==> config.mk <==
export PLATFORM = asap7
export DESIGN_NAME = instr_sequencer
export DESIGN_NICKNAME = d
export VERILOG_FILES = /design/src/rtl/instr_sequencer.sv
export SDC_FILE = /design/constraint.sdc
export NUM_CORES = 1
export LEC_CHECK = 0
export BUFFER_PORTS_ARGS = -buffer_cell BUFx3_ASAP7_75t_R
export CORE_MARGIN = 1
export CORE_UTILIZATION = 45
export CORNER = TC
export CTS_CLUSTER_DIAMETER = 40
export CTS_CLUSTER_SIZE = 25
export DETAILED_ROUTE_END_ITERATION = 7
export GPL_ROUTABILITY_DRIVEN = 1
export PLACE_DENSITY_LB_ADDON = 0.3
export SETUP_SLACK_MARGIN = 50.0
export SYNTH_ARGS = -nofsm -noshare
export SYNTH_HDL_FRONTEND = slang
export SYNTH_SLANG_ARGS = --single-unit
==> constraint.sdc <==
# times in ps, capacitances in fF
create_clock -name clock -period 710 [get_ports clock]
set_clock_uncertainty 10 [all_clocks]
set_input_delay 71 -clock clock [delete_from_list [all_inputs] [get_ports clock]]
set_output_delay 71 -clock clock [all_outputs]
set_load 5 [all_outputs]
==> src/rtl/instr_sequencer.sv <==
// Instruction sequencer: emits a header word followed by up to four buffered
// payload words, each held for HOLD_CYCLES, then a one-cycle done gap.
module instr_sequencer #(
  parameter int HOLD_CYCLES = 2
) (
  input  logic        clock,
  input  logic        resetN,
  input  logic        loadEn,
  input  logic [1:0]  loadAddr,
  input  logic [31:0] loadData,
  input  logic        cmdValid,
  input  logic [4:0]  cmdOpcode,
  input  logic [2:0]  cmdLen,
  output logic        cmdReady,
  output logic [31:0] instruct,
  output logic        busy,
  output logic        done
);

  typedef enum logic [1:0] {
    IDLE    = 2'd0,
    HEADER  = 2'd1,
    PAYLOAD = 2'd2,
    GAP     = 2'd3
  } state_t;

  localparam logic [3:0] HOLD_LAST = 4'(HOLD_CYCLES - 1);

  state_t      r_state,    w_state_nxt;
  logic [3:0]  r_hold_cnt, w_hold_nxt;
  logic [1:0]  r_word_idx, w_idx_nxt;
  logic [4:0]  r_opcode,   w_opcode_nxt;
  logic [2:0]  r_len,      w_len_nxt;
  logic [31:0] r_buf [4];

  logic [2:0]  w_len_eff;
  logic        w_hold_last;
  logic        w_last_word;
  logic        w_load_ok;

  assign w_len_eff   = (cmdLen > 3'd4) ? 3'd4 : cmdLen;
  assign w_hold_last = (r_hold_cnt == HOLD_LAST);
  assign w_last_word = ({1'b0, r_word_idx} == (r_len - 3'd1));
  assign w_load_ok   = loadEn && (r_state == IDLE);

  // A load on the acceptance edge lands before PAYLOAD can read it, so the
  // command always sees the freshly written word.
  always_ff @(posedge clock or negedge resetN) begin
    if (!resetN) begin
      // NOTE: the buffer is small and must read as zeros after reset, so it is
      // cleared here rather than left to a RAM without reset.
      for (int i = 0; i < 4; i++) r_buf[i] <= '0;
    end else if (w_load_ok) begin
      r_buf[loadAddr] <= loadData;
    end
  end

  always_ff @(posedge clock or negedge resetN) begin
    if (!resetN) begin
      // NOTE: sequential state uses non-blocking assignments so every register
      // samples the pre-edge values regardless of statement order.
      r_state    <= IDLE;
      r_hold_cnt <= '0;
      r_word_idx <= '0;
      r_opcode   <= '0;
      r_len      <= '0;
    end else begin
      r_state    <= w_state_nxt;
      r_hold_cnt <= w_hold_nxt;
      r_word_idx <= w_idx_nxt;
      r_opcode   <= w_opcode_nxt;
      r_len      <= w_len_nxt;
    end
  end

  always_comb begin
    // NOTE: every output of this block gets a default first, so no path can
    // leave a signal unassigned and infer a latch.
    w_state_nxt  = r_state;
    w_hold_nxt   = r_hold_cnt;
    w_idx_nxt    = r_word_idx;
    w_opcode_nxt = r_opcode;
    w_len_nxt    = r_len;
    cmdReady     = 1'b0;
    busy         = 1'b0;
    done         = 1'b0;
    instruct     = '0;

    unique case (r_state)
      IDLE: begin
        cmdReady = 1'b1;
        if (cmdValid) begin
          w_state_nxt  = HEADER;
          w_hold_nxt   = '0;
          w_idx_nxt    = '0;
          w_opcode_nxt = cmdOpcode;
          w_len_nxt    = w_len_eff;
        end
      end
      HEADER: begin
        busy     = 1'b1;
        instruct = {1'b1, 26'b0, r_opcode};
        if (w_hold_last) begin
          w_hold_nxt  = '0;
          w_state_nxt = (r_len != 3'd0) ? PAYLOAD : GAP;
        end else begin
          w_hold_nxt = r_hold_cnt + 4'd1;
        end
      end
      PAYLOAD: begin
        busy     = 1'b1;
        instruct = r_buf[r_word_idx];
        if (w_hold_last) begin
          w_hold_nxt = '0;
          if (w_last_word) begin
            w_idx_nxt   = '0;
            w_state_nxt = GAP;
          end else begin
            w_idx_nxt = r_word_idx + 2'd1;
          end
        end else begin
          w_hold_nxt = r_hold_cnt + 4'd1;
        end
      end
      GAP: begin
        busy        = 1'b1;
        done        = 1'b1;
        w_state_nxt = IDLE;
      end
      default: w_state_nxt = IDLE;
    endcase
  end

endmodule

* Word-level counts from Yosys, hierarchy flattened
Cells that the tools add are included.
** Operators by class
- Add/sub/neg operators :: 3
- Magnitude comparators :: 4
- Bitwise gates (word level) :: 2
- Reduce and logical (&&, ||, !) cells :: 12
- Equality and inequality tests :: 9
- Muxes and demuxes :: 24
** Operators by type and width (number)
- $bwmux 128 :: 1
- $mux 32 :: 3
- $bmux 32 s2 :: 1
- $demux 32 s2 :: 1
- $pmux 32 s2 :: 1
- $mux 2 :: 7
- $mux 4 :: 2
- $ne 2x2->1 const B :: 4
- $pmux 2 s4 :: 1
- $pmux 4 s2 :: 1
- $ge 3x3->1 const B :: 2
- $not 2->3 :: 2
- $add 4x1->4 const B :: 1
- $eq 2x2->1 const B :: 2
- $eq 4x1->1 const B :: 1
- $mux 1 :: 4
- $pmux 2 s2 :: 1
- $reduce_and 2->1 :: 2
- $reduce_and 4->1 :: 1
- $reduce_bool 2->1 :: 2
- $eq 2x3->1 :: 1
- $gt 3x3->1 const B :: 1
- $lt 3x1->1 const B :: 1
- $mux 3 :: 1
- 9 further kinds :: 10
** Word-level totals
- Register bits :: 144

* Logic depth before layout (Yosys ltp)
Gate-level depths: netlist of run 1.
- Depth after elaboration :: 6
- Gate-level depth with buffers :: 8

* Worst setup path after synthesis of run 1
No wires, ideal clock.
- Path kind :: reg2out
- From :: register r_word_idx[0]
- To :: output instruct[30]
- Data arrival time :: 224.9 ps
- Stages on the path, launching flop included :: 6
- Path slack :: 404.1 ps
- Buffers on the path :: 2
- Cell sequence :: DFFASRHQNx1 > BUFx2 > BUFx2 > NAND2x1 > OA211x2 > OA21x2
** Between the ends
- Longest elaborated chain between the ends :: 5
** RTL lines
- from (decl) :: RTL line 31 : logic [1:0] r_word_idx, w_idx_nxt;
- from (signal assigned) :: RTL line 70 : r_word_idx <= w_idx_nxt;
- $not 2->3 (not written as such) :: RTL line 112 : instruct = r_buf[r_word_idx];
- $bmux 32 s2 :: RTL line 112
- $mux 32 (not written as such) (2 in series) :: RTL line 112
- $pmux 32 s2 :: RTL line 89 : unique case (r_state)
- to (decl) :: RTL line 15 : output logic [31:0] instruct,
No other way between the ends. The select of a mux whose other input is x is not followed.

* Final worst setup path of run 1
- From :: register r_word_idx[1]
- To :: output instruct[31]
Same word-level chain as after synthesis.

==> impl_metrics.tcl, run 1 <==
set metrics [dict create \
    stdcell_count 1122 \
    slew_headroom 0.155 \
    slowest_stage "INVx1" \
    start_kind "flop" \
    placed_cells 1057 \
    clock-sinks 144 \
    fin_setup_tns_ps 0 \
    worstPathRequired_ps 629 \
    place_ws_ps 233 \
    dr.pass1.iters 4 \
    rows 58 \
    setup.worst_path.class "flop to output port" \
    io_buffers 80 \
    grt_overflow 0 \
    max_stage_delay_ps 117 \
    synth.avg_cell_area_um2 0.147 \
    hold_class "input port to flop" \
    power.density_nw_per_um2 10300 \
    worst_pin_slew_ps 270 \
    hpwl_mm 1.29 \
    yosysWarningCount 1 \
    postCtsSetupBuffers 0 \
    worst_ir_drop_vdd_v 0.00313 \
    wl_per_cell_um 1.84 \
    n_antenna_cell 0 \
    globalplace.congestion 0.533 \
    cts_max_level 4 \
    fin_crit_sh 0.794 \
    cp.arrival_ps 483 \
    dieArea_um2 317 \
    die_h_um 17.8 \
    first_global_vias 6911 \
    synth-seq-cells 144 \
    tritoncts "done" \
    setup_slack_ps 146 \
    finalSetupViolations 0 \
    power_mw 1.35 \
    utilization 0.530 \
    cts_buffer_depth 2 \
    grtUsageTotal 0.0815 \
    synthCells 763 \
    synth_area_um2 113 \
    start_util 0.456 \
    area_delta_synth_final_pct 16.4 \
    fmax_ghz 1.77 \
    hold_viol_final 0 \
    ioPinCount 81 \
    die_w_um 17.8 \
    clockRootBuffer "BUFx4" \
    cap_violations 0 \
    cts_buffers 17 \
    drive_above_1_share 0.379 \
    grt_first_pass_wirelength_mm 3.41 \
    vias 7354 \
    grt_max_degree 103 \
    slew_violations 0 \
    drt_iter0_drc 229 \
    cp_cell_sequence "BUFx3, INVx1, OA211x2, AO21x1, AO21x1, BUFx3" \
    fin_crit_ps 564 \
    worst_setup_path_end_kind "output port" \
    vias_per_cell 6.55 \
    path_max_fanout 37 \
    ys_seq_area_frac 0.485 \
    drc 0 \
    power.static_leakage_nw 87.9 \
    worstSkewPairLatency_ps 85 \
    antenna_left 0 \
    clk_pin_slew_ps 17 \
    core_area_um2 247 \
    status "complete, no violations" \
    synth.distinct_cells 29 \
    layout.nets 1039 \
    routed_wl_mm 2.07 \
    rsz0062_at_grt "false" \
]
==> synth_stat cells <==
library cell  number  area, µm²
AND2x2            13       1.14
AND3x1             6      0.525
AND4x1             3      0.306
AND4x2             4      0.467
AO21x1            40       3.50
AO21x2           112       11.4
AO32x1             6      0.700
AOI21x1            2      0.233
AOI22x1            1      0.146
BUFx12f           16       4.20
BUFx2             25       1.82
BUFx3             10      0.875
BUFx4f             2      0.233
BUFx6f             1      0.146
DFFASRHQNx1      144       54.6
INVx1             77       3.37
INVx8              1      0.146
NAND2x1           60       5.25
NAND2x2            1      0.146
NOR2x1           132       11.5
OA211x2           60       7.00
OA21x2            29       2.96
OAI21x1            4      0.467
OAI22x1            2      0.292
OR2x2              7      0.612
OR3x1              2      0.175
OR4x1              1      0.102
OR5x1              1      0.117
TIEHIx1            1     0.0437
==> logic make-up (layout without fill, tap and decap cells) <==
logic type | Yosys count | in the layout | synth area share
simple gates | 230 | 230 | 0.181
compound gates | 256 | 256 | 0.237
other cells | 1 | 144 | 0.000389
buf+inv | 132 | 232 | 0.0959
flops | 144 | 144 | 0.485
==> registers in the layout, summed over array words and instances, names as in the netlist <==
register / cells
r_buf: 128
r_opcode: 5
r_hold_cnt: 4
r_len: 3
r_state: 2
r_word_idx: 2
==> final timing paths <==
path | startpoint | slack, ps | end | cells past startpoint
worst max-delay path | r_word_idx[1] | 146 | instruct[31] | 6
worst min-delay path | cmdLen[1] | 6 | r_len[1] | 3
worst max register to register | r_state[1] | 293 | r_buf[54] | 6
worst min register to register | r_hold_cnt[1] | 57 | r_hold_cnt[1] | 1
max in group asynchronous | resetN | 508 | r_buf[37] | 2
min in group asynchronous | resetN | 10 | r_buf[88] | 1
==> metal layers <==
metal  vias to the layer above  share of wire  wire (µm)  GRT usage
M1                        2841              -          -          -
M2                        4089           0.40        825      0.191
M3                         362           0.49       1020      0.164
M4                          62          0.080        166     0.0219
M5                           0          0.029         60     0.0241
M6                           0              0          0          0
M7                           -              0          0          0
==> placed cells by master (no fill, tap or decap), types with 4 or more instances in the layout <==
cell | Yosys | layout
AO32x1 | 6 | 6
AND2x2 | 13 | 13
BUFx10 | 0 | 16
NAND2x1 | 60 | 60
INVx4 | 0 | 4
OA21x2 | 29 | 29
DFFASRHQNx1 | 144 | 144
NOR2x1 | 132 | 132
AND3x1 | 6 | 6
AO21x1 | 40 | 40
TIEHIx1 | 1 | 144
OA211x2 | 60 | 60
OR2x2 | 7 | 7
INVx1 | 77 | 77
AO21x2 | 112 | 112
AND4x2 | 4 | 4
BUFx3 | 10 | 86
OAI21x1 | 4 | 4
BUFx2 | 25 | 33
==> what timing repair did <==
action	in CTS	in global routing
hold buffers	29	4
endpoints found under the hold margin	94	8
gates resized for setup	0	0
setup endpoints to repair	0	0
==> worst max-delay path, delay by kind of cell (launching register included) <==
kind	cells	cell delay [ps]
DFF	1	55
buffers and inverters	3	191
AOI/OAI and AO/OA	3	139
==> through the flow <==
stage / hold WS (ps) / area [µm²]
6_report: 6.37 / 131
5_1_grt: 2.80 / 131
4_1_cts: 0.0892 / 131
3_5_place_dp: 57.5 / 123
3_3_place_gp: 55.9 / 123
2_1_floorplan: 39.8 / 119
==> report_power, final <==
part,internal [mW],total (mW),switching (mW)
Combinational,0.335,0.611,0.276
Sequential,0.411,0.514,0.103
Clock,0.111,0.223,0.112
Total,0.857,1.35,0.491
==> final cells by class <==
| class | instances | area [µm²] |
|---|---|---|
| tie | 144 | 6.30 |
| clock inverter | 15 | 2.39 |
| tap | 116 | 3.38 |
| multi-input combinational | 486 | 47.1 |
| fill | 1309 | 116 |
| timing repair buffer | 122 | 10.3 |
| inverter | 78 | 3.51 |
| sequential | 144 | 54.6 |
| clock buffer | 17 | 3.37 |
(Power assumes the default switching activity.)
==> run 2, diff against run 1 <==
==> constraint.sdc (replaced) <==
# times in ps, capacitances in fF
create_clock -name clock -period 465 [get_ports clock]
set_clock_uncertainty 10 [all_clocks]
set_input_delay 46.5 -clock clock [delete_from_list [all_inputs] [get_ports clock]]
set_output_delay 46.5 -clock clock [all_outputs]
set_load 5 [all_outputs]
==> run 2 against run 1 <==
  * Non-clock buffer count up 54
  * Sequential power grew 51%
  * Die area is the same
  * Register-to-register slack got worse by 170 ps
  * Final area up 3.2%
  * Clock power rose by 57%
  * Sequential share of layout area is 1.3 points lower
  * Combinational power is 59% higher
  * Count of clock-buffer cells in the layout rose by 5
  * First-iteration DRC count down 37%
  * Largest power group unchanged
==> impl_metrics.tcl, run 2 (synthesized netlist as in run 1, its figures left out) <==
set metrics [dict create \
    status "complete, no violations" \
    vias_per_cell 6.55 \
    grt_max_degree 123 \
    power.density_nw_per_um2 15500 \
    worst_pin_slew_ps 205 \
    top_register "r_buf" \
    fin_crit_sh 0.859 \
    nFillCells 1272 \
    worst_setup_path_end_kind "output port" \
    fmax_ghz 2.50 \
    dr.pass1.iters 4 \
    cts_max_level 4 \
    fin_setup_tns_ps 0 \
    antenna_left 0 \
    drc 0 \
    path_max_fanout 61 \
    worst_ir_drop_vdd_v 0.00687 \
    start_util 0.456 \
    setup.worst_path.class "flop to output port" \
    first_global_vias 7303 \
    grtUsageTotal 0.0837 \
    globalplace.congestion 0.542 \
    place_ws_ps 139 \
    routed_wl_mm 2.15 \
    rows 58 \
    worstSkewPairLatency_ps 85 \
    grt_overflow 0 \
    tritoncts "done" \
    cp.arrival_ps 343 \
    final_cell_mix "144 x DFFASRHQNx1, 144 x TIEHIx1, 132 x NOR2x1, 112 x AO21x2" \
    largest_reg_flops 128 \
    wl_per_cell_um 1.83 \
    n_antenna_cell 0 \
    die_h_um 17.8 \
    slew_headroom 0.361 \
    clock-sinks 144 \
    vias 7697 \
    regArea_um2 54.6 \
    die_w_um 17.8 \
    start_kind "flop" \
    clockRootBuffer "BUFx4" \
    reg.largest.list "r_buf (128), r_opcode (5), r_hold_cnt (4)" \
    hpwl_mm 1.23 \
    cap_violations 0 \
    layout.nets 1093 \
    rsz0062_at_grt "false" \
    ioPinCount 81 \
    multi_input_area_um2 47.2 \
    hold_viol_final 0 \
    power.static_leakage_nw 94.4 \
    io_buffers 80 \
    drt_iter0_drc 144 \
    slew_violations 0 \
    worstPathRequired_ps 409 \
    fin_crit_ps 399 \
    drive_above_1_share 0.410 \
    hold_class "input port to flop" \
    core_area_um2 247 \
    rr_worst_depth 5 \
    setup_slack_ps 65.7 \
    finalSetupViolations 0 \
    grt_first_pass_wirelength_mm 3.51 \
    cts_buffers 17 \
    cts_buffer_depth 2 \
    whs_path_depth 4 \
    area_delta_synth_final_pct 20.1 \
    clk_pin_slew_ps 16 \
    dieArea_um2 317 \
]
==> run 2: changes by cell type in the layout (fill, tap and decap cells not counted), sizes merged <==
cell,change
BUF,+59
CKINVDC,-4
INV,-1
==> run 2: what timing repair did <==
action                     CTS  global route
setup endpoints to repair    1            29
pin swaps                    0             4
cloned                       0             1
hold endpoints to repair   205             2
gates resized for setup      1             5
hold buffers                81             2
setup buffers                0             2
==> run 2: worst paths after layout <==
path / start / to / slack (ps)
max: r_word_idx[0] / instruct[2] / 66
min: cmdOpcode[3] / r_opcode[3] / 4
max reg2reg: r_state[1] / r_buf[81] / 127
min reg2reg: r_hold_cnt[1] / r_hold_cnt[1] / 57
max in group asynchronous: resetN / r_opcode[2] / 304
min in group asynchronous: resetN / r_buf[121] / 11
==> run 2: critical path, cell delays in order (launching register included) <==
cell,delay (ps)
DFFASRHQNx1,76
BUFx24,41
OR2x2,33
OA211x2,35
INVx1,9
AO32x1,24
BUFx3,25
==> run 2: power by group <==
| group | internal (mW) | total (mW) | switching (mW) |
|---|---|---|---|
| clock | 0.195 | 0.349 | 0.153 |
| combinational | 0.532 | 0.974 | 0.441 |
| sequential | 0.628 | 0.776 | 0.148 |
==> run 2: final cells by class <==
type / instances / share of cell area
tap: 116 / 0.0250
timing repair buffer: 176 / 0.112
multi-input combinational: 486 / 0.349
tie: 144 / 0.0466
clock buffer: 22 / 0.0311
sequential: 144 / 0.404
inverter: 78 / 0.0260
clock inverter: 10 / 0.00680
==> run 2: through the flow <==
stage          cell area (µm²)   util  instances  hold WS (ps)  total power [mW]
3_3_place_gp               123  0.499       1058          56.5              1.72
6_report                   135  0.547       1176          4.21              2.10
2_1_floorplan              119      -        906          15.3              1.61
5_1_grt                    135  0.547       1176         0.166              2.18
4_1_cts                    134  0.544       1171         0.101              2.09
3_5_place_dp               123  0.499       1058          57.7              1.72
==> run 2: layer usage <==
layer | global-route usage | wire (µm) | vias up
M4 | 0.0236 | 201 | 59
M2 | 0.203 | 864 | 4272
M5 | 0.0191 | 49 | 0
M3 | 0.166 | 1040 | 417
M6 | 0 | 0 | 0
M1 | - | - | 2949
M7 | 0 | 0 | -
==> run 3, diff against run 2 <==
--- a/config.mk
+++ b/config.mk
@@ -14,6 +14,7 @@
 export DETAILED_ROUTE_END_ITERATION = 7
 export GPL_ROUTABILITY_DRIVEN = 1
 export PLACE_DENSITY_LB_ADDON = 0.3
+export REMOVE_ABC_BUFFERS = 1
 export SETUP_SLACK_MARGIN = 50.0
 export SYNTH_ARGS = -nofsm -noshare
 export SYNTH_HDL_FRONTEND = slang
==> run 3 against run 2 <==
  * Register-to-register slack lost 9 ps
  * Clock power rose by 1%
  * Count of clock-buffer cells in the layout is 6 higher
  * Combinational power decreased by 1%
  * Largest power group unchanged
==> impl_metrics.tcl, run 3 (synthesized netlist as in run 1, its figures left out) <==
set metrics [dict create \
    status "complete, no violations" \
    worst_ir_drop_vdd_v 0.00547 \
    cap_violations 0 \
    first_global_vias 7044 \
    m4_length_um 182 \
    r2r_end "r_buf[83]" \
    dr.pass1.iters 3 \
    die_w_um 17.8 \
    drt_iter0_drc 144 \
    core_area_um2 247 \
    grt_max_degree 65 \
    layout.nets 1097 \
    slew_headroom 0.371 \
    grt_first_pass_wirelength_mm 3.46 \
    cts_buffers 17 \
    placed_cells 1063 \
    rows 58 \
    worst_pin_slew_ps 201 \
    fmax_ghz 2.50 \
    min-delay-start "cmdValid" \
    largest_reg_flops 128 \
    clockRootBuffer "BUFx4" \
    start_kind "flop" \
    power_frac_comb 0.459 \
    hpwl_mm 1.31 \
    top_register "r_buf" \
    p_int_mw 1.37 \
    worstSkewPairLatency_ps 83 \
    start_util 0.456 \
    area_delta_synth_final_pct 20.0 \
    routed_wl_mm 2.13 \
    cts_buffer_depth 2 \
    multi_input_area_um2 47.1 \
    setup.worst_path.class "flop to output port" \
    rr_startpoint "r_state[1]" \
    fin_crit_ps 400 \
    wl_per_cell_um 1.81 \
    grt_overflow 0 \
    reg2reg_slack_ps 118 \
    nFillCells 1333 \
    hold_class "input port to flop" \
    switching_share 0.345 \
    switchingPower_mw 0.723 \
    m2Wirelength_um 891 \
    vias_per_cell 6.48 \
    min_to "r_hold_cnt[1]" \
    dieArea_um2 317 \
    whs_path_depth 5 \
    antenna_left 0 \
    cts_max_level 4 \
    reg.largest.list "r_buf (128), r_opcode (5), r_hold_cnt (4)" \
    power.density_nw_per_um2 15500 \
    drive_above_1_share 0.412 \
    utilization 0.547 \
    fin_crit_sh 0.861 \
    globalplace.congestion 0.540 \
    maxUsedRoutingLayer "M5" \
    io_buffers 80 \
    grtUsageTotal 0.0826 \
    regArea_um2 54.6 \
    rsz0062_at_grt "false" \
    final_cell_mix "144 x DFFASRHQNx1, 144 x TIEHIx1, 132 x NOR2x1, 112 x AO21x2, 88 x BUFx2" \
    tritoncts "done" \
    clkPwrFrac 0.169 \
    n_antenna_cell 0 \
    cp.arrival_ps 344 \
    wl_m3_mm 1.02 \
    worst_setup_path_end_kind "output port" \
    die_h_um 17.8 \
    clock-sinks 144 \
    vias 7628 \
    path_max_fanout 35 \
    power.static_leakage_nw 94.1 \
    clk_pin_slew_ps 15 \
    stdcell_count 1178 \
    worstPathRequired_ps 409 \
    rr_worst_depth 6 \
    hold_viol_final 0 \
    slew_violations 0 \
    pwr-share-seq 0.372 \
    drc 0 \
    ioPinCount 81 \
    finalSetupViolations 0 \
]
-- run 3: how the worst max path moves through the flow --
stage	start	end	cells after the start
after global placement	r_state[1]	r_buf[83]	6
after detailed placement	r_state[1]	r_buf[80]	6
after global routing	r_state[0]	instruct[4]	5
final	r_state[0]	instruct[31]	5
after floorplan	r_word_idx[0]	r_word_idx[0]	5
after CTS	r_word_idx[1]	instruct[14]	5
-- run 3: final cells by class --
class | count | area share
Tap cell | 116 | 0.0250
Inverter | 78 | 0.0261
Clock buffer | 28 | 0.0370
Tie cell | 144 | 0.0466
Sequential cell | 144 | 0.404
Timing Repair Buffer | 180 | 0.111
Clock inverter | 2 | 0.00130
Multi-Input combinational cell | 486 | 0.349
-- run 3: timing repair --
action                                  CTS  global route
endpoints found under the hold margin   181             0
hold buffers                             84             0
resized for setup                         0             1
endpoints found under the setup margin    5            23
setup buffers                             1             0
-- run 3: metal layers --
metal	vias to the layer above	global-route usage
M7	-	0
M6	0	0
M5	0	0.0196
M4	51	0.0211
M3	391	0.161
M2	4231	0.205
M1	2955	-
-- run 3: stage by stage --
stage	setup TNS [ps]	power (mW)	area (µm²)	hold slack [ps]	setup slack, ps
floorplan	-6392	1.60	112	15.3	-305
global placement	0	1.72	124	57.8	127
detailed placement	0	1.72	124	57.5	123
CTS	0	2.10	135	2.88	52.3
global route	0	2.17	135	3.22	52.3
finish	0	2.09	135	6.08	64.7
-- run 3: worst max-delay path, cell delays in order, from the launching register on --
cell         delay (ps)
DFFASRHQNx1          85
INVx1                35
NOR2x1               15
BUFx3                52
AO21x1               40
BUFx3                25
-- run 3: power groups by stage --
stage	Sequential (mW)	Combinational [mW]	Clock (mW)
after floorplan	0.817	0.778	0
after global placement	0.787	0.930	0
after detailed placement	0.787	0.936	0
after CTS	0.779	0.963	0.358
after global routing	0.791	1.01	0.368
final	0.779	0.961	0.354
